This design was run with a modified .lib file in place of the original IHP SG13G2 PDK's. Gate delays, capacitances and power were changed (see the excerpt below), so these are not the results of the original IHP SG13G2. The PDK's .lef, .gds and wire RC files are unchanged.

[src/rtl/k423_pkg.sv]
// k423 core shared types and widths.
// Holds the PCU state encoding and core-wide address/register widths.
package k423_pkg;

  localparam int unsigned CORE_ADDR_W = 32;
  localparam int unsigned REG_IDX_W   = 5;

  typedef enum logic [1:0] {
    PCU_IDLE     = 2'd0,
    PCU_MEM_WAIT = 2'd1,
    PCU_FLUSH    = 2'd2
  } pcu_state_e;

endpackage

[src/rtl/k423_pcu_perf.sv]
// k423 PCU saturating performance counter bank.
// Ports: clk_i, rst_n_i, inc_lu_i/inc_mem_i/inc_flush_i (count enables),
// lu_cnt_o/mem_cnt_o/flush_cnt_o (PERF_W-bit counts, saturate at all-ones).
module k423_pcu_perf #(
  parameter int unsigned PERF_W = 32
) (
  input  logic              clk_i,
  input  logic              rst_n_i,
  input  logic              inc_lu_i,
  input  logic              inc_mem_i,
  input  logic              inc_flush_i,
  output logic [PERF_W-1:0] lu_cnt_o,
  output logic [PERF_W-1:0] mem_cnt_o,
  output logic [PERF_W-1:0] flush_cnt_o
);

  logic [PERF_W-1:0] cnt_q [3];
  logic [PERF_W-1:0] cnt_d [3];
  logic [2:0]        inc;

  assign inc = {inc_flush_i, inc_mem_i, inc_lu_i};

  always_comb begin
    for (int i = 0; i < 3; i++) begin
      cnt_d[i] = cnt_q[i];
      if (inc[i] && (cnt_q[i] != '1))
        cnt_d[i] = cnt_q[i] + PERF_W'(1);
    end
  end

  always_ff @(posedge clk_i or negedge rst_n_i) begin
    if (!rst_n_i) begin
      for (int i = 0; i < 3; i++) cnt_q[i] <= '0;
    end else begin
      for (int i = 0; i < 3; i++) cnt_q[i] <= cnt_d[i];
    end
  end

  assign lu_cnt_o    = cnt_q[0];
  assign mem_cnt_o   = cnt_q[1];
  assign flush_cnt_o = cnt_q[2];

endmodule

[src/rtl/k423_pcu.sv]
// k423 pipeline control unit: load-use, dmem-wait and branch-flush control.
// Ports: clk_i, rst_n_i; ID/EX hazard inputs; EX redirect inputs; MEM req/rsp;
// stall/bubble/flush/redirect outputs (combinational). Optional perf counter
// outputs when K423_PCU_PERF_EN is defined.
module k423_pcu
  import k423_pkg::*;
#(
  parameter int unsigned FLUSH_CYCLES = 1
`ifdef K423_PCU_PERF_EN
  , parameter int unsigned PERF_W = 32
`endif
) (
  input  logic                   clk_i,
  input  logic                   rst_n_i,
  input  logic                   id_stage_vld_i,
  input  logic [REG_IDX_W-1:0]   id_rs1_idx_i,
  input  logic [REG_IDX_W-1:0]   id_rs2_idx_i,
  input  logic                   id_rs1_rd_en_i,
  input  logic                   id_rs2_rd_en_i,
  input  logic                   ex_stage_vld_i,
  input  logic                   ex_is_load_i,
  input  logic [REG_IDX_W-1:0]   ex_rd_idx_i,
  input  logic                   ex_rd_wr_en_i,
  input  logic                   ex_br_redirect_i,
  input  logic [CORE_ADDR_W-1:0] ex_br_tgt_i,
  input  logic                   mem_req_vld_i,
  input  logic                   mem_rsp_vld_i,
  output logic                   pcu_stall_loaduse_o,
  output logic                   pcu_stall_mem_o,
  output logic                   pcu_bubble_ex_o,
  output logic                   pcu_flush_br_o,
  output logic                   pcu_redirect_vld_o,
  output logic [CORE_ADDR_W-1:0] pcu_redirect_pc_o
`ifdef K423_PCU_PERF_EN
  ,
  output logic [PERF_W-1:0]      pcu_perf_lu_cnt_o,
  output logic [PERF_W-1:0]      pcu_perf_mem_cnt_o,
  output logic [PERF_W-1:0]      pcu_perf_flush_cnt_o
`endif
);

  localparam bit         FLUSH_EN = (FLUSH_CYCLES > 1);
  localparam logic [2:0] CNT_LOAD =
    FLUSH_EN ? 3'(FLUSH_CYCLES - 2) : 3'd0;

  pcu_state_e state_q, state_d;
  logic [2:0] cnt_q, cnt_d;

  logic mem_stall;
  logic acc;
  logic lu;
  logic flush;
  logic lu_stall;
  logic rs1_hit;
  logic rs2_hit;

  assign mem_stall =
    ((state_q == PCU_IDLE) & mem_req_vld_i & ~mem_rsp_vld_i) |
    ((state_q == PCU_MEM_WAIT) & ~mem_rsp_vld_i);

  // A redirect held off by a dmem stall stays in EX and fires on release.
  assign acc   = ex_br_redirect_i & ~mem_stall;
  assign flush = acc | (state_q == PCU_FLUSH);

  assign rs1_hit = id_rs1_rd_en_i & (id_rs1_idx_i == ex_rd_idx_i);
  assign rs2_hit = id_rs2_rd_en_i & (id_rs2_idx_i == ex_rd_idx_i);

  assign lu = ex_stage_vld_i & ex_is_load_i & ex_rd_wr_en_i &
              (ex_rd_idx_i != '0) & id_stage_vld_i &
              (rs1_hit | rs2_hit);

  // The bubble moves the load to MEM, so the hazard clears next cycle.
  assign lu_stall = lu & ~mem_stall & ~flush;

  always_comb begin
    state_d = state_q;
    cnt_d   = cnt_q;
    unique case (state_q)
      PCU_IDLE: begin
        if (mem_stall) begin
          state_d = PCU_MEM_WAIT;
        end else if (acc && FLUSH_EN) begin
          state_d = PCU_FLUSH;
          cnt_d   = CNT_LOAD;
        end
      end
      PCU_MEM_WAIT: begin
        if (mem_rsp_vld_i) begin
          state_d = PCU_IDLE;
          if (acc && FLUSH_EN) begin
            state_d = PCU_FLUSH;
            cnt_d   = CNT_LOAD;
          end
        end
      end
      PCU_FLUSH: begin
        if (acc && FLUSH_EN) begin
          cnt_d = CNT_LOAD;
        end else if (cnt_q == 3'd0) begin
          state_d = PCU_IDLE;
        end else begin
          cnt_d = cnt_q - 3'd1;
        end
      end
      default: begin
        state_d = PCU_IDLE;
        cnt_d   = 3'd0;
      end
    endcase
  end

  always_ff @(posedge clk_i or negedge rst_n_i) begin
    if (!rst_n_i) begin
      state_q <= PCU_IDLE;
      cnt_q   <= 3'd0;
    end else begin
      state_q <= state_d;
      cnt_q   <= cnt_d;
    end
  end

  // Gating with rst_n_i keeps outputs quiet while reset is held,
  // even though they are otherwise purely combinational.
  assign pcu_stall_mem_o     = rst_n_i & mem_stall;
  assign pcu_stall_loaduse_o = rst_n_i & lu_stall;
  assign pcu_bubble_ex_o     = rst_n_i & lu_stall;
  assign pcu_flush_br_o      = rst_n_i & flush;
  assign pcu_redirect_vld_o  = rst_n_i & acc;
  assign pcu_redirect_pc_o   =
    (rst_n_i & acc) ? ex_br_tgt_i : '0;

`ifdef K423_PCU_PERF_EN
  k423_pcu_perf #(
    .PERF_W (PERF_W)
  ) u_perf (
    .clk_i       (clk_i),
    .rst_n_i     (rst_n_i),
    .inc_lu_i    (lu_stall),
    .inc_mem_i   (mem_stall),
    .inc_flush_i (acc),
    .lu_cnt_o    (pcu_perf_lu_cnt_o),
    .mem_cnt_o   (pcu_perf_mem_cnt_o),
    .flush_cnt_o (pcu_perf_flush_cnt_o)
  );
`endif

endmodule

[config.mk]
export PLATFORM = ihp-sg13g2
export DESIGN_NAME = k423_pcu
export DESIGN_NICKNAME = d
export VERILOG_FILES = /design/src/rtl/k423_pkg.sv /design/src/rtl/k423_pcu_perf.sv /design/src/rtl/k423_pcu.sv
export SDC_FILE = /design/constraint.sdc
export NUM_CORES = 1
export LEC_CHECK = 0
export BUFFER_PORTS_ARGS = -buffer_cell sg13g2_buf_4
export CAP_MARGIN = 20
export CORE_AREA = 18 18 81 84
export CTS_BUF_LIST = sg13g2_buf_16
export DETAILED_ROUTE_END_ITERATION = 10
export DIE_AREA = 0 0 99 102
export GPL_TIMING_DRIVEN = 0
export HOLD_SLACK_MARGIN = 0.02
export LIB_FILES = /design/modified/sg13g2_stdcell_typ_1p20V_25C.lib
export SLEW_MARGIN = 15
export SYNTH_ARGS = -nofsm -noshare
export SYNTH_HDL_FRONTEND = slang
export SYNTH_SLANG_ARGS = --single-unit
[constraint.sdc]
create_clock -name clk_i -period 0.8 [get_ports clk_i]
set_input_delay 0.04 -clock clk_i [delete_from_list [all_inputs] [get_ports clk_i]]
set_output_delay 0.04 -clock clk_i [all_outputs]
set_load 0.05 [all_outputs]
[ihp-sg13g2_excerpts/config.mk]
# From ihp-sg13g2/config.mk (excerpt)
# The design's config.mk overrides what is set with ?=.
export DONT_USE_CELLS += \
sg13g2_lgcp_1 \
sg13g2_sighold \
sg13g2_slgcp_1 \
sg13g2_dfrbp_2
export IO_PLACER_V ?= Metal2
export IO_PLACER_H ?= Metal3
export CORE_MARGIN ?= 17.5
export PLACE_DENSITY ?= 0.65
export MIN_ROUTING_LAYER    ?= Metal2
export MAX_ROUTING_LAYER    ?= Metal5
[ihp-sg13g2_excerpts/tech.lef]
# From ihp-sg13g2/lef/sg13g2_tech.lef (excerpt)
LAYER Metal2
  TYPE ROUTING ;
  DIRECTION VERTICAL ;
  PITCH 0.48 ;
  WIDTH 0.20 ;
END Metal2
LAYER Metal3
  TYPE ROUTING ;
  DIRECTION HORIZONTAL ;
  PITCH 0.42 ;
  WIDTH 0.20 ;
END Metal3
LAYER Metal4
  TYPE ROUTING ;
  DIRECTION VERTICAL ;
  PITCH 0.48 ;
  WIDTH 0.20 ;
END Metal4
LAYER Metal5
  TYPE ROUTING ;
  DIRECTION HORIZONTAL ;
  PITCH 0.42 ;
  WIDTH 0.20 ;
END Metal5
# From ihp-sg13g2/lef/sg13g2_stdcell.lef (excerpt)
SITE CoreSite
  CLASS CORE ;
  SIZE 0.48 BY 3.78 ;
END CoreSite
[ihp-sg13g2_excerpts/setRC.tcl]
# From ihp-sg13g2/setRC.tcl (excerpt)
# kohm/um and pF/um, for estimates until the routed wires are extracted.
set_layer_rc -layer Metal2 -resistance 2.53519E-03 -capacitance 1.69121E-04
set_layer_rc -layer Metal3 -resistance 1.54329E-03 -capacitance 1.82832E-04
set_layer_rc -layer Metal4 -resistance 6.31424E-04 -capacitance 1.66454E-04
set_layer_rc -layer Metal5 -resistance 6.84051E-04 -capacitance 8.57431E-05
set_wire_rc -signal -resistance 2.07259E-03 -capacitance 1.73072E-04
set_wire_rc -clock -resistance 2.48603E-03 -capacitance 1.44812E-04
[ihp-sg13g2_excerpts/modified/cells.lib]
/* modified .lib: these are not the original PDK's values */
/* Excerpt of the modified library that the flow read. Cells: for some kinds of gate, the type with
   the most total area after synthesis (run 1). Some cells of the worst setup path after synthesis
   (run 1) are included. Delay tables are given for some arcs of that path, cut to the rows and
   columns near its slews and loads. Of an arc's conditions, only those that set its delay on the
   path are kept. Further tables are examples, with their first few index points only. Other cells,
   attributes and tables are omitted. */
/* /design/modified/sg13g2_stdcell_typ_1p20V_25C.lib (modified) */
library (sg13g2_stdcell_typ_1p20V_25C) {
  delay_model : table_lookup;
  capacitive_load_unit (1,pf);
  leakage_power_unit : "1pW";
  time_unit : "1ns";
  voltage_unit : "1V";
  nom_voltage : 1.2;
  power_lut_template (POWER_7x7ds1) {
    variable_1 : input_transition_time;
    variable_2 : total_output_net_capacitance;
  }
  lu_table_template (TIMING_DELAY_7x7ds1) {
    variable_1 : input_net_transition;
    variable_2 : total_output_net_capacitance;
  }
  cell (sg13g2_a21oi_1) {
    area : 9.072;
    cell_leakage_power : 90.4368;
    pin (Y) {
      direction : "output";
      function : "!((A1*A2)+B1)";
      timing () {
        related_pin : "A2";
        timing_sense : negative_unate;
        timing_type : combinational;
        cell_rise (TIMING_DELAY_7x7ds1) {
          index_1 ("0.0186, 0.0966");
          index_2 ("0.039, 0.0648");
          values ( \
            "0.168847, 0.259988", \
            "0.189176, 0.280286" \
          );
        }
      }
    }
    pin (A1) {
      direction : "input";
      capacitance : 0.00283308;
      rise_capacitance : 0.00280676;
      fall_capacitance : 0.0028594;
    }
    pin (A2) {
      direction : "input";
      capacitance : 0.00286652;
      rise_capacitance : 0.00291007;
      fall_capacitance : 0.00282297;
    }
    pin (B1) {
      direction : "input";
      capacitance : 0.00270559;
      rise_capacitance : 0.00277187;
      fall_capacitance : 0.00263932;
    }
  }
  cell (sg13g2_and2_1) {
    area : 9.072;
    cell_leakage_power : 92.1987;
    pin (X) {
      direction : "output";
      function : "(A*B)";
      timing () {
        related_pin : "A";
        timing_sense : positive_unate;
        timing_type : combinational;
        cell_rise (TIMING_DELAY_7x7ds1) {
          index_1 ("0.0186, 0.0966");
          index_2 ("0.001, 0.0234, 0.039");
          values ( \
            "0.0609937, 0.124275, 0.164482", \
            "0.0906082, 0.154785, 0.194922" \
          );
        }
      }
      internal_power () {
        related_pin : "B";
        rise_power (POWER_7x7ds1) {
          index_1 ("0.0186, 0.0966, 0.174");
          index_2 ("0.001, 0.0234");
          values ( \
            "0.00802574, 0.00843911", \
            "0.00777254, 0.00814257", \
            "0.00772641, 0.00803486" \
          );
        }
      }
    }
    pin (A) {
      direction : "input";
      capacitance : 0.00195777;
      rise_capacitance : 0.00195916;
      fall_capacitance : 0.00195637;
    }
    pin (B) {
      direction : "input";
      capacitance : 0.00195281;
      rise_capacitance : 0.00199391;
      fall_capacitance : 0.00191171;
    }
  }
  cell (sg13g2_buf_1) {
    area : 7.2576;
    pin (X) {
      direction : "output";
      function : "A";
      timing () {
        related_pin : "A";
        timing_sense : positive_unate;
        timing_type : combinational;
        cell_rise (TIMING_DELAY_7x7ds1) {
          index_1 ("0.174, 0.3294");
          index_2 ("0.039, 0.0648");
          values ( \
            "0.160757, 0.214709", \
            "0.184639, 0.238348" \
          );
        }
      }
    }
    pin (A) {
      direction : "input";
      capacitance : 0.00251236;
      rise_capacitance : 0.00254493;
      fall_capacitance : 0.0024798;
    }
  }
  cell (sg13g2_buf_8) {
    area : 23.5872;
    cell_leakage_power : 858.936;
    pin (X) {
      direction : "output";
      function : "A";
      internal_power () {
        related_pin : "A";
        rise_power (POWER_7x7ds1) {
          index_1 ("0.0186, 0.0966, 0.174");
          index_2 ("0.001, 0.1872, 0.312");
          values ( \
            "0.0217745, 0.0242649, 0.0243908", \
            "0.0213456, 0.0230688, 0.0236647", \
            "0.0216136, 0.0227082, 0.0228442" \
          );
        }
      }
    }
    pin (A) {
      direction : "input";
      capacitance : 0.00950802;
      rise_capacitance : 0.00966682;
      fall_capacitance : 0.00934922;
    }
  }
  cell (sg13g2_dfrbpq_1) {
    area : 48.9888;
    cell_leakage_power : 474.78;
    pin (Q) {
      direction : "output";
      function : "IQ";
      timing () {
        related_pin : "CLK";
        timing_sense : non_unate;
        timing_type : rising_edge;
        cell_rise (TIMING_DELAY_7x7ds1) {
          index_1 ("0.0186, 0.0966, 0.174");
          index_2 ("0.001, 0.0234, 0.039");
          values ( \
            "0.090661, 0.128502, 0.153626", \
            "0.112452, 0.150627, 0.175818", \
            "0.12734, 0.165445, 0.190629" \
          );
        }
      }
    }
    pin (CLK) {
      direction : "input";
      capacitance : 0.00301895;
      rise_capacitance : 0.00323659;
      fall_capacitance : 0.00276504;
    }
    pin (D) {
      direction : "input";
      capacitance : 0.00154739;
      rise_capacitance : 0.00153639;
      fall_capacitance : 0.00155839;
    }
    pin (RESET_B) {
      direction : "input";
      capacitance : 0.00554446;
      rise_capacitance : 0.00555528;
      fall_capacitance : 0.00553543;
    }
    ff (IQ,IQN) {
      clear : "RESET_B'";
      clocked_on : "CLK";
      next_state : "D";
    }
  }
  cell (sg13g2_inv_1) {
    area : 5.4432;
    cell_leakage_power : 59.223;
    pin (Y) {
      direction : "output";
      function : "!(A)";
      timing () {
        related_pin : "A";
        timing_sense : negative_unate;
        timing_type : combinational;
        cell_rise (TIMING_DELAY_7x7ds1) {
          index_1 ("0.0186, 0.0966, 0.174");
          index_2 ("0.001, 0.0234");
          values ( \
            "0.0176856, 0.0730113", \
            "0.0342567, 0.109546", \
            "0.042535, 0.138486" \
          );
        }
      }
    }
    pin (A) {
      direction : "input";
      capacitance : 0.00260938;
      rise_capacitance : 0.00265647;
      fall_capacitance : 0.0025623;
    }
  }
  cell (sg13g2_nand3_1) {
    area : 9.072;
    pin (Y) {
      direction : "output";
      function : "!(A*B*C)";
      timing () {
        related_pin : "B";
        timing_sense : negative_unate;
        timing_type : combinational;
        cell_fall (TIMING_DELAY_7x7ds1) {
          index_1 ("0.0186, 0.0966");
          index_2 ("0.001, 0.0234");
          values ( \
            "0.0490496, 0.173552", \
            "0.0729568, 0.20522" \
          );
        }
      }
    }
    pin (A) {
      direction : "input";
      capacitance : 0.00213103;
      rise_capacitance : 0.00215765;
      fall_capacitance : 0.00210441;
    }
    pin (B) {
      direction : "input";
      capacitance : 0.00222702;
      rise_capacitance : 0.00230503;
      fall_capacitance : 0.00214901;
    }
    pin (C) {
      direction : "input";
      capacitance : 0.00220459;
      rise_capacitance : 0.00229419;
      fall_capacitance : 0.00211499;
    }
  }
  cell (sg13g2_nand4_1) {
    area : 10.8864;
    cell_leakage_power : 118.128;
    pin (Y) {
      direction : "output";
      function : "!(A*B*C*D)";
    }
    pin (A) {
      direction : "input";
      capacitance : 0.00212456;
      rise_capacitance : 0.00214783;
      fall_capacitance : 0.00210129;
    }
    pin (B) {
      direction : "input";
      capacitance : 0.00222765;
      rise_capacitance : 0.00229917;
      fall_capacitance : 0.00215613;
    }
    pin (C) {
      direction : "input";
      capacitance : 0.00224151;
      rise_capacitance : 0.00232243;
      fall_capacitance : 0.00216059;
    }
    pin (D) {
      direction : "input";
      capacitance : 0.00221951;
      rise_capacitance : 0.00230974;
      fall_capacitance : 0.00212929;
    }
  }
  cell (sg13g2_nor4_1) {
    area : 10.8864;
    cell_leakage_power : 79.8094;
    pin (Y) {
      direction : "output";
      function : "!(A+B+C+D)";
      timing () {
        related_pin : "A";
        timing_sense : negative_unate;
        timing_type : combinational;
        cell_rise (TIMING_DELAY_7x7ds1) {
          index_1 ("0.0186, 0.0966");
          index_2 ("0.001, 0.0234");
          values ( \
            "0.0614111, 0.202779", \
            "0.0748153, 0.216597" \
          );
        }
      }
    }
    pin (A) {
      direction : "input";
      capacitance : 0.00289715;
      rise_capacitance : 0.00286383;
      fall_capacitance : 0.00293046;
    }
    pin (B) {
      direction : "input";
      capacitance : 0.00291291;
      rise_capacitance : 0.00290405;
      fall_capacitance : 0.00292176;
    }
    pin (C) {
      direction : "input";
      capacitance : 0.00288316;
      rise_capacitance : 0.00289658;
      fall_capacitance : 0.00286973;
    }
    pin (D) {
      direction : "input";
      capacitance : 0.00274761;
      rise_capacitance : 0.00283673;
      fall_capacitance : 0.00265851;
    }
  }
  cell (sg13g2_or2_1) {
    area : 9.072;
    cell_leakage_power : 88.4691;
    pin (X) {
      direction : "output";
      function : "(A+B)";
      timing () {
        related_pin : "A";
        timing_sense : positive_unate;
        timing_type : combinational;
        cell_rise (TIMING_DELAY_7x7ds1) {
          index_1 ("0.0186, 0.0966");
          index_2 ("0.001, 0.0234");
          values ( \
            "0.0360747, 0.0782982", \
            "0.0598595, 0.102418" \
          );
        }
      }
    }
    pin (A) {
      direction : "input";
      capacitance : 0.00207375;
      rise_capacitance : 0.00206581;
      fall_capacitance : 0.00208168;
    }
    pin (B) {
      direction : "input";
      capacitance : 0.00192958;
      rise_capacitance : 0.00197313;
      fall_capacitance : 0.00188603;
    }
  }
  cell (sg13g2_xor2_1) {
    area : 14.5152;
    cell_leakage_power : 218.084;
    pin (X) {
      direction : "output";
      function : "(A^B)";
      timing () {
        related_pin : "A";
        timing_sense : positive_unate;
        timing_type : combinational;
        when : "!B";
        cell_fall (TIMING_DELAY_7x7ds1) {
          index_1 ("0.0186, 0.0966, 0.174");
          index_2 ("0.001, 0.0234");
          values ( \
            "0.0727552, 0.123828", \
            "0.0967631, 0.148677", \
            "0.112899, 0.166251" \
          );
        }
      }
      internal_power () {
        related_pin : "B";
        rise_power (POWER_7x7ds1) {
          index_1 ("0.0186, 0.0966");
          index_2 ("0.001, 0.0234");
          values ( \
            "0.0043045, 0.00405086", \
            "0.00388236, 0.00384873" \
          );
        }
      }
    }
    pin (A) {
      direction : "input";
      capacitance : 0.00511329;
      rise_capacitance : 0.00517415;
      fall_capacitance : 0.00505242;
    }
    pin (B) {
      direction : "input";
      capacitance : 0.00457069;
      rise_capacitance : 0.00464293;
      fall_capacitance : 0.00449846;
    }
  }
}
The following results are with the modified .lib, not the original.
# Cells and area after synthesis (run 1), for the excerpt's cell types
# synth_cells_by_type
cell	count	total_area_um2
and2_1	33	299.4
xor2_1	8	116.1
buf_8	4	94.3
dfrbpq_1	1	49.0
nor4_1	3	32.7
nand4_1	2	21.8
nand3_1	2	18.1
buf_1	2	14.5
a21oi_1	1	9.1
or2_1	1	9.1
inv_1	1	5.4
types not in the excerpt (5)	6	68.9
all cells	64	738.5

# Worst setup path after synthesis (run 1), arc by arc
# OpenSTA, ideal clock, no wires.
# synth_launch
kind	input -> output
input_arrival_ns	0.0400
# synth_path_arcs
cell	arc	edges	in_slew_ns	load_cap_pF	cell_delay_ns	t_out_ns
xor2_1	A to X	fall to fall	0.0000	0.0029	0.0714	0.1114
nor4_1	A to Y	fall to rise	0.0302	0.0023	0.0716	0.1831
nand3_1	B to Y	rise to fall	0.0546	0.0028	0.0705	0.2536
a21oi_1	A2 to Y	fall to rise	0.0480	0.0525	0.2244	0.4779
buf_1	A to X	rise to rise	0.2766	0.0500	0.1995	0.6774
# synth_capture
arrival_time_ns	0.6774
t_required_ns	0.7600
setup_slack_ns	0.0826

The following results are with the modified .lib, not the original.
==> results of run 1 <==
==> through the flow <==
| stage | setup slack, ns | hold WS [ns] | power, mW | area [um2] | util |
|---|---|---|---|---|---|
| 2_1_floorplan | 0.0826 | 0.0963 | 0.234 | 738 | - |
| 5_1_grt | 0.00196 | 0.163 | 0.428 | 2130 | 0.530 |
| 4_1_cts | 0.0469 | 0.162 | 0.406 | 2120 | 0.530 |
| 3_3_place_gp | 0.151 | 0.160 | 0.398 | 2100 | 0.524 |
| 3_5_place_dp | 0.0488 | 0.162 | 0.405 | 2120 | 0.530 |
| 6_report | 0.0562 | 0.162 | 0.403 | 2130 | 0.530 |
==> worst max-delay path by stage <==
stage | start | endpoint | cells after the start
2_1_floorplan | ex_rd_idx_i[2] | pcu_stall_loaduse_o | 5
3_3_place_gp | state_q[0] | pcu_redirect_pc_o[26] | 7
3_5_place_dp | state_q[0] | pcu_redirect_pc_o[2] | 8
4_1_cts | state_q[0] | pcu_redirect_pc_o[2] | 8
5_1_grt | state_q[0] | pcu_redirect_pc_o[16] | 8
6_report | state_q[0] | pcu_redirect_pc_o[10] | 8
==> routing by layer <==
metal	track usage	share of wire
Metal5	0	0
Metal4	0	0.0023
Metal3	0.0966	0.46
Metal2	0.145	0.53
==> worst register-to-register path: stages, from the launching register on <==
cell and delay (ns):
sg13g2_dfrbpq_1 0.09, sg13g2_nor2_2 0.01, sg13g2_or2_1 0.07, sg13g2_inv_1 0.03
==> kinds of logic after synthesis <==
kind of cell / count (synthesis) / share of synthesized area
AOI/OAI and AO/OA: 1 / 0.0123
xor gates and xnor gates: 10 / 0.197
and+or+nand+nor: 45 / 0.570
DFF: 1 / 0.0663
buffers and inverters: 7 / 0.155
==> cell usage in the layout, fill, tap and decap left out <==
cell / synthesis / routed
sg13g2_xnor2_1: 2 / 2
sg13g2_dfrbpq_1: 1 / 1
sg13g2_nor2_1: 1 / 1
sg13g2_nand2b_1: 1 / 1
sg13g2_and2_1: 33 / 33
sg13g2_inv_1: 1 / 1
sg13g2_buf_8: 4 / 4
sg13g2_xor2_1: 8 / 8
sg13g2_or2_1: 1 / 1
sg13g2_buf_4: 0 / 94
sg13g2_a21oi_1: 1 / 1
sg13g2_buf_2: 0 / 1
sg13g2_buf_1: 2 / 4
sg13g2_nand3_1: 2 / 2
sg13g2_nor4_1: 3 / 3
sg13g2_nor2_2: 1 / 1
sg13g2_and3_1: 1 / 1
sg13g2_nand4_1: 2 / 2
==> power groups by stage <==
stage,logic (mW),clock network [mW],registers [mW]
2_1_floorplan,0.172,0,0.0620
3_3_place_gp,0.336,0,0.0620
3_5_place_dp,0.343,0,0.0621
4_1_cts,0.344,0,0.0621
5_1_grt,0.366,0,0.0623
==> area by class of cell <==
cell class,instances,area [um2],area share
inverters,1,5.44,0.00256
repair buffers,97,1390,0.653
plain buffers,6,109,0.0512
multi-input cells,56,575,0.270
flip-flops and latches,1,49.0,0.0230
==> results.cfg, run 1 <==
[sta]
slew_violations = 0
timing.final.crit_period_ns = 0.744
rsz_0062_raised_after_global_routing = no
fmaxAchievable_ghz = 1.34
worst-slew-pin-transition_ns = 0.0785
fanout_violations = 0
final-setup-viol-count = 0
final-hold-violation-count = 0
max_slew_margin = 0.969
final.setup.tns_ns = 0
timing.clock.skew_ns = 0
min_period_over_period = 0.930

[outcome]
status = complete, no violations

[global_routing]
antenna_found_initial = 0
global_route.overflow_total = 0
vias_in_the_first_global_route = 800
track_usage = 0.0593
grt_first_pass_wirelength_mm = 6.49
grt_start_max_net_pins = 9

[power]
power.group.top = combinational logic
total_leakage_power_nw = 115
power.combinational.total_mw = 0.341
power_density_mw_per_mm2 = 189
seqPwrFrac = 0.154
power.ir.vdd_worst_v = 0.00109
p_sw_mw = 0.185
comb_power_share = 0.846
power_switching_share = 0.460
internal_dissipation_mw = 0.217
seq_power_mw = 0.0620

[cells_and_area]
nFillCells = 253
post_route_cells_drive_above_1_share = 0.621
largest-register = state_q
area_growth_pct = 188
largest_registers = state_q: 1 flops
number_of_flip_flops_in_the_largest_register = 1
nNetsFinal = 221
num_antenna_cells = 0
fin_cells = 161

[die]
fp-row-count = 17
floorplan.die.width_um = 99
placeableCoreArea_mm2 = 0.00401
ioPinCount = 95
n_tap_cell = 0
initial_core_util = 0.184
chipHeight_um = 102
design.die.area_mm2 = 0.0101

[setup_path]
crit_path_max_fanout = 8
crit_chain = nor2_2 > or2_1 > and3_1 > buf_8 > buf_8 > buf_1 > and2_1 > buf_4
reg2reg_depth = 3
critical_path.most_common_cell = sg13g2_buf_8
setup.reg_to_reg.worst_slack_ns = 0.52
timing.critical_path.buf_inv = 4
crit-reg2reg-launch = state_q[0]
worst_path_max_delay_cell = sg13g2_and3_1
crit_path_start_kind = flop
cpPeakStageDelay_ns = 0.13
critPathArrivalTime_ns = 0.70
reg2reg_capture_point = state_q[0]
worstPathRequired_ns = 0.76
crit_type = flop to output pin
critical_path.top_delay_family = simple AND/OR/NAND/NOR gates
timing.critical_path.to_type = output pin

[place]
routability_cong = 0.580
dp.final_hpwl_mm = 4.18
dp.cells = 161
portBuffers = 94

[routing]
ant_nets = 0
drt-metal2-wl_mm = 2.32
totalWireLength_mm = 4.34
detailroute.wirelength.metal3_mm = 2.01
initialDrtViolationCount = 21
routed_wirelength_normalized_by_instance_count_um = 26.9
detailroute.wirelength.metal4_um = 10
total_number_of_vias = 705
post_drt_via_cell_ratio = 4.38
drc = 0
detailedRoute.firstPassIterationCount = 4

[clock_tree]
clk_pin_slew_worst_paths_ns = 0
cts_hold_buf = 0
worstSkewPairLatency_ns = 0
cts_resized = 0
cts_setup_buffers = 0

[yosys]
synth.yosys.warnings = 1
synth-main-ff-cell = sg13g2_dfrbpq_1
netlist.top_cell.by_area = sg13g2_and2_1
netlist_instances = 64
cell_with_the_most_instances_after_synthesis = sg13g2_and2_1
synth-seq-area-share = 0.0663
synth_top_area_frac = 0.405
synth.cells.most_frequent = sg13g2_and2_1, sg13g2_xor2_1, sg13g2_buf_8
syn_area_per_cell_um2 = 11.5
syn_area_um2 = 738
synth.top_cells.by_area = sg13g2_and2_1, sg13g2_xor2_1, sg13g2_buf_8
yosys_register_bits = 1
syn_nets = 122
synth_unique_cells = 16

[job]
max_cap_violations = 0

[min_path]
worst_hold_path_type = input port to asynchronous set/reset pin
(Power assumes the default switching activity.)
==> run 2: changes to the inputs <==
- CORE_AREA: 18 18 81 84 -> 22 22 85 88
- DIE_AREA: 0 0 99 102 -> 0 0 107 110
The following results are with the modified .lib, not the original.
==> run 2 against run 1 <==
  * Combinational power barely moved
  * Worst hold slack lost 0.0062 ns
  * Worst setup slack improved by 0.0029 ns
  * Utilization decreased by 0.45 points
  * Cell area about the same
  * Final cell count did not move
  * Largest power group unchanged
  * Highest routed layer is now Metal3
==> results.cfg, run 2 (synthesis gave the netlist of run 1 again) <==
[cells_and_area]
number_of_flip_flops_in_the_largest_register = 1
area_growth_pct = 188
finalInstanceArea_mm2 = 0.00212
nNetsFinal = 221
final_cell_mix = sg13g2_buf_4, sg13g2_and2_1, sg13g2_xor2_1
num_antenna_cells = 0
fin_cells = 161
post_route_cells_drive_above_1_share = 0.615
largest_registers = state_q: 1 flops
final_common_cell = sg13g2_buf_4
largest-register = state_q

[setup_path]
crit_type = flop to output pin
crit_path_max_fanout = 8
critPathArrivalTime_ns = 0.70
cpPeakStageDelay_ns = 0.13
worst_path_max_delay_cell = sg13g2_and3_1
timing.critical_path.buf_inv = 4
worstPathRequired_ns = 0.76
critical_path.most_common_cell = sg13g2_buf_8
timing.critical_path.to_type = output pin
crit_path_start_kind = flop
critical_path.top_delay_family = simple AND/OR/NAND/NOR gates
crit_chain = nor2_2 > or2_1 > and3_1 > buf_8 > buf_8 > buf_1 > and2_1 > buf_4

[sta]
final-hold-violation-count = 0
final_critical_path_setup_slack_ns = 0.0591
rsz_0062_raised_after_global_routing = no
worst-slew-pin-transition_ns = 0.106
min_period_over_period = 0.926
timing.final.crit_period_ns = 0.741
fmaxAchievable_ghz = 1.35
final.setup.tns_ns = 0
max_slew_margin = 0.958
timing.clock.skew_ns = 0
final-setup-viol-count = 0
fanout_violations = 0
slew_violations = 0

[routing]
totalWireLength_mm = 4.82
total_number_of_vias = 685
detailedRoute.firstPassIterationCount = 4
initialDrtViolationCount = 11
drc = 0
routed_wirelength_normalized_by_instance_count_um = 29.9
post_drt_via_cell_ratio = 4.25
ant_nets = 0

[power]
total_leakage_power_nw = 117
power_density_mw_per_mm2 = 191
seq_power_mw = 0.0621
internal_dissipation_mw = 0.217
power_switching_share = 0.464
power.combinational.total_mw = 0.343
power.group.top = combinational logic
power.ir.vdd_worst_v = 0.00129
comb_power_share = 0.847
p_sw_mw = 0.188
seqPwrFrac = 0.153

[global_routing]
grtUsagemetal2 = 0.102
grt_start_max_net_pins = 9
busiest_layer = Metal3
track_usage = 0.0545
global_route.overflow_total = 0
grt_util_metal4 = 0
antenna_found_initial = 0
metal3_routing_resource_usage_after_global_routing = 0.114
grt_first_pass_wirelength_mm = 6.75
vias_in_the_first_global_route = 786

[clock_tree]
cts_hold_buf = 0
cts_resized = 0
cts_setup_buffers = 0
worstSkewPairLatency_ns = 0
clk_pin_slew_worst_paths_ns = 0

[die]
initial_core_util = 0.183
chipHeight_um = 110
fp-row-count = 17
design.die.area_mm2 = 0.0118
ioPinCount = 95
placeableCoreArea_mm2 = 0.00404
floorplan.die.width_um = 107
n_tap_cell = 0

[outcome]
status = complete, no violations

[place]
pre_cts_ws_ns = 0.0588
portBuffers = 94
dp.cells = 161
dp.final_hpwl_mm = 4.69
place_area_mm2 = 0.00212
routability_cong = 0.596

[min_path]
worst_hold_path_type = input port to asynchronous set/reset pin

[job]
max_cap_violations = 0
## run 2: power by group through the flow
stage                     Combinational, mW  Sequential [mW]  Clock (mW)
after global routing                  0.365           0.0622           0
after floorplan                       0.172           0.0620           0
after detailed placement              0.345           0.0622           0
after CTS                             0.346           0.0622           0
after global placement                0.337           0.0620           0
## run 2: worst paths after layout
kind / to / slack, ns / cells past startpoint / startpoint
worst max register to register: state_q[0] / 0.52 / 3 / state_q[0]
worst min register to register: state_q[0] / 0.22 / 3 / state_q[0]
worst min-delay path: state_q[0] / 0.16 / 1 / rst_n_i
min in group clk_i: state_q[0] / 0.19 / 3 / mem_rsp_vld_i
worst max-delay path: pcu_redirect_pc_o[19] / 0.06 / 8 / state_q[0]
max in group asynchronous: state_q[0] / 0.63 / 1 / rst_n_i
## run 2: per-layer routing
| layer | wire length, um | part of all wire |
|---|---|---|
| Metal5 | 0 | 0 |
| Metal4 | 0 | 0 |
| Metal3 | 3020 | 0.63 |
| Metal2 | 1790 | 0.37 |
## run 2: worst reg2reg max path, stage delays in order, from the launching register on
cell             delay, ns
sg13g2_dfrbpq_1       0.10
sg13g2_nor2_2         0.01
sg13g2_or2_1          0.07
sg13g2_inv_1          0.03
## run 2: stage by stage
step	power, mW	util	hold slack, ns
5_1_grt	0.428	0.526	0.160
4_1_cts	0.409	0.526	0.158
2_1_floorplan	0.234	-	0.0963
3_5_place_dp	0.407	0.526	0.157
6_report	0.405	0.526	0.156
3_3_place_gp	0.399	0.520	0.155
## run 2: final cells by class
cell class | instances | area, um2
fillers | 254 | 1920
repair buffers | 97 | 1390
multi-input cells | 56 | 575
plain buffers | 6 | 109
flip-flops and latches | 1 | 49.0
inverters | 1 | 5.44
==> run 3: changes to the inputs <==
- CORE_AREA: 22 22 85 88 -> 20 20 83 86
- CTS_BUF_LIST: sg13g2_buf_16 -> sg13g2_buf_2
- DIE_AREA: 0 0 107 110 -> 0 0 103 106
- MAX_ROUTING_LAYER: default -> Metal4
The following results are with the modified .lib, not the original.
==> run 3 against run 2 <==
  * First-iteration DRC count unchanged
  * Via count grew 4.1%
  * Power decreased by 0.48%
  * Fmax rose by 0.74%
  * Sequential cell count unchanged
  * Cell area barely moved
  * Critical path type unchanged
==> results.cfg, run 3 (synthesis gave the netlist of run 1 again) <==
[global_routing]
grtUsagemetal2 = 0.114
grt_first_pass_wirelength_mm = 6.65
grt_util_metal4 = 0
vias_in_the_first_global_route = 829
grt_start_max_net_pins = 9
metal3_routing_resource_usage_after_global_routing = 0.116
busiest_layer = Metal3
antenna_found_initial = 0
track_usage = 0.0815
global_route.overflow_total = 0

[cells_and_area]
area_growth_pct = 188
nNetsFinal = 221
largest_registers = state_q: 1 flops
largest-register = state_q
number_of_flip_flops_in_the_largest_register = 1
post_route_cells_drive_above_1_share = 0.621
final_cell_mix = sg13g2_buf_4, sg13g2_and2_1, sg13g2_xor2_1
final_common_cell = sg13g2_buf_4
num_antenna_cells = 0
finalInstanceArea_mm2 = 0.00213

[power]
seq_power_mw = 0.0621
power.ir.vdd_worst_v = 0.00235
power.group.top = combinational logic
power_density_mw_per_mm2 = 190
power.combinational.total_mw = 0.341
total_leakage_power_nw = 107
power_switching_share = 0.461
seqPwrFrac = 0.154
p_sw_mw = 0.186
internal_dissipation_mw = 0.217
comb_power_share = 0.846
power.total_mw = 0.404

[sta]
final.setup.tns_ns = 0
fmaxAchievable_ghz = 1.36
final_critical_path_setup_slack_ns = 0.0646
rsz_0062_raised_after_global_routing = no
min_period_over_period = 0.919
timing.clock.skew_ns = 0
slew_violations = 0
max_slew_margin = 0.964
fanout_violations = 0
final-hold-violation-count = 0
final-setup-viol-count = 0
worst-slew-pin-transition_ns = 0.0900
timing.final.crit_period_ns = 0.735

[setup_path]
crit-reg2reg-launch = state_q[0]
crit_path_start_kind = flop
worst_setup_startpoint = state_q[0]
critical_path.top_delay_family = simple AND/OR/NAND/NOR gates
critPathArrivalTime_ns = 0.70
cpPeakStageDelay_ns = 0.13
timing.critical_path.depth = 8
setup.reg_to_reg.worst_slack_ns = 0.53
reg2reg_depth = 3
critical_path.most_common_cell = sg13g2_buf_8
worst_path_max_delay_cell = sg13g2_and3_1
crit_chain = nor2_2 > or2_1 > and3_1 > buf_8 > buf_8 > buf_1 > and2_1 > buf_4
cp-endpoint = pcu_redirect_pc_o[1]
timing.critical_path.to_type = output pin
reg2reg_capture_point = state_q[0]
crit_path_max_fanout = 8
worstPathRequired_ns = 0.76
timing.critical_path.buf_inv = 4
crit_type = flop to output pin

[routing]
detailroute.wirelength.metal4_um = 51
totalWireLength_mm = 4.62
drt-metal2-wl_mm = 1.79
drc = 0
ant_nets = 0
initialDrtViolationCount = 11
detailedRoute.firstPassIterationCount = 4
routed_wirelength_normalized_by_instance_count_um = 28.7
post_drt_via_cell_ratio = 4.43
detailroute.wirelength.metal3_mm = 2.78
total_number_of_vias = 713

[clock_tree]
cts_hold_buf = 0
worstSkewPairLatency_ns = 0
clk_pin_slew_worst_paths_ns = 0

[die]
placeableCoreArea_mm2 = 0.00377
chipHeight_um = 106
n_tap_cell = 0
initial_core_util = 0.196
fp-row-count = 16
design.die.area_mm2 = 0.0109
floorplan.die.width_um = 103
ioPinCount = 95

[place]
place_area_mm2 = 0.00212
dp.final_hpwl_mm = 4.42
portBuffers = 94
routability_cong = 0.751
pre_cts_ws_ns = 0.0486

[job]
max_cap_violations = 0

[outcome]
status = complete, no violations

[min_path]
worst_hold_path_type = input port to asynchronous set/reset pin
[run 3: cell types whose count changed in the layout (fill, tap and decap cells not counted)]
cell          change
sg13g2_buf_2      +1
sg13g2_buf_1      -1
[run 3: how the worst min path moves through the flow]
stage / slack (ns) / to / depth (start not counted) / from
finish: 0.15 / state_q[0] / 1 / rst_n_i
global route: 0.16 / state_q[0] / 1 / rst_n_i
CTS: 0.15 / state_q[0] / 1 / rst_n_i
detailed placement: 0.15 / state_q[0] / 1 / rst_n_i
global placement: 0.15 / state_q[0] / 1 / rst_n_i
floorplan: 0.1 / state_q[0] / 0 / rst_n_i
[run 3: what timing repair did]
| item | CTS | global route |
|---|---|---|
| resized for setup | 0 | 1 |
| setup buffers | 0 | 0 |
| setup endpoints to repair | 0 | 1 |
[run 3: metrics by stage]
stage / hold WS [ns] / util / cells
after floorplan: 0.0963 / - / 64
after global placement: 0.155 / 0.557 / 158
after detailed placement: 0.155 / 0.563 / 161
final: 0.155 / 0.563 / 161
after CTS: 0.155 / 0.563 / 161
after global routing: 0.157 / 0.563 / 161
[run 3: layout make-up]
class | count | area [um2]
fill | 226 | 1650
timing repair buffer | 97 | 1390
multi-input combinational | 56 | 575
buffer | 6 | 109
sequential | 1 | 49.0
inverter | 1 | 5.44
[run 3: power groups by stage]
stage | Combinational, mW | Sequential [mW] | Clock (mW)
2_1_floorplan | 0.172 | 0.0620 | 0
3_5_place_dp | 0.344 | 0.0621 | 0
3_3_place_gp | 0.336 | 0.0621 | 0
4_1_cts | 0.346 | 0.0621 | 0
5_1_grt | 0.368 | 0.0621 | 0
[run 3: metal layers]
| layer | vias to the layer above | share of wire |
|---|---|---|
| Metal4 | 0 | 0.011 |
| Metal2 | 305 | 0.39 |
| Metal3 | 11 | 0.60 |
| Metal5 | - | 0 |
| Metal1 | 397 | - |
[run 3: worst reg2reg max path: cells and delay by family, from the launching register on]
kind / cells / stage delay [ns]
and+or+nand+nor: 2 / 0.08
buffers and inverters: 1 / 0.03
DFF: 1 / 0.09
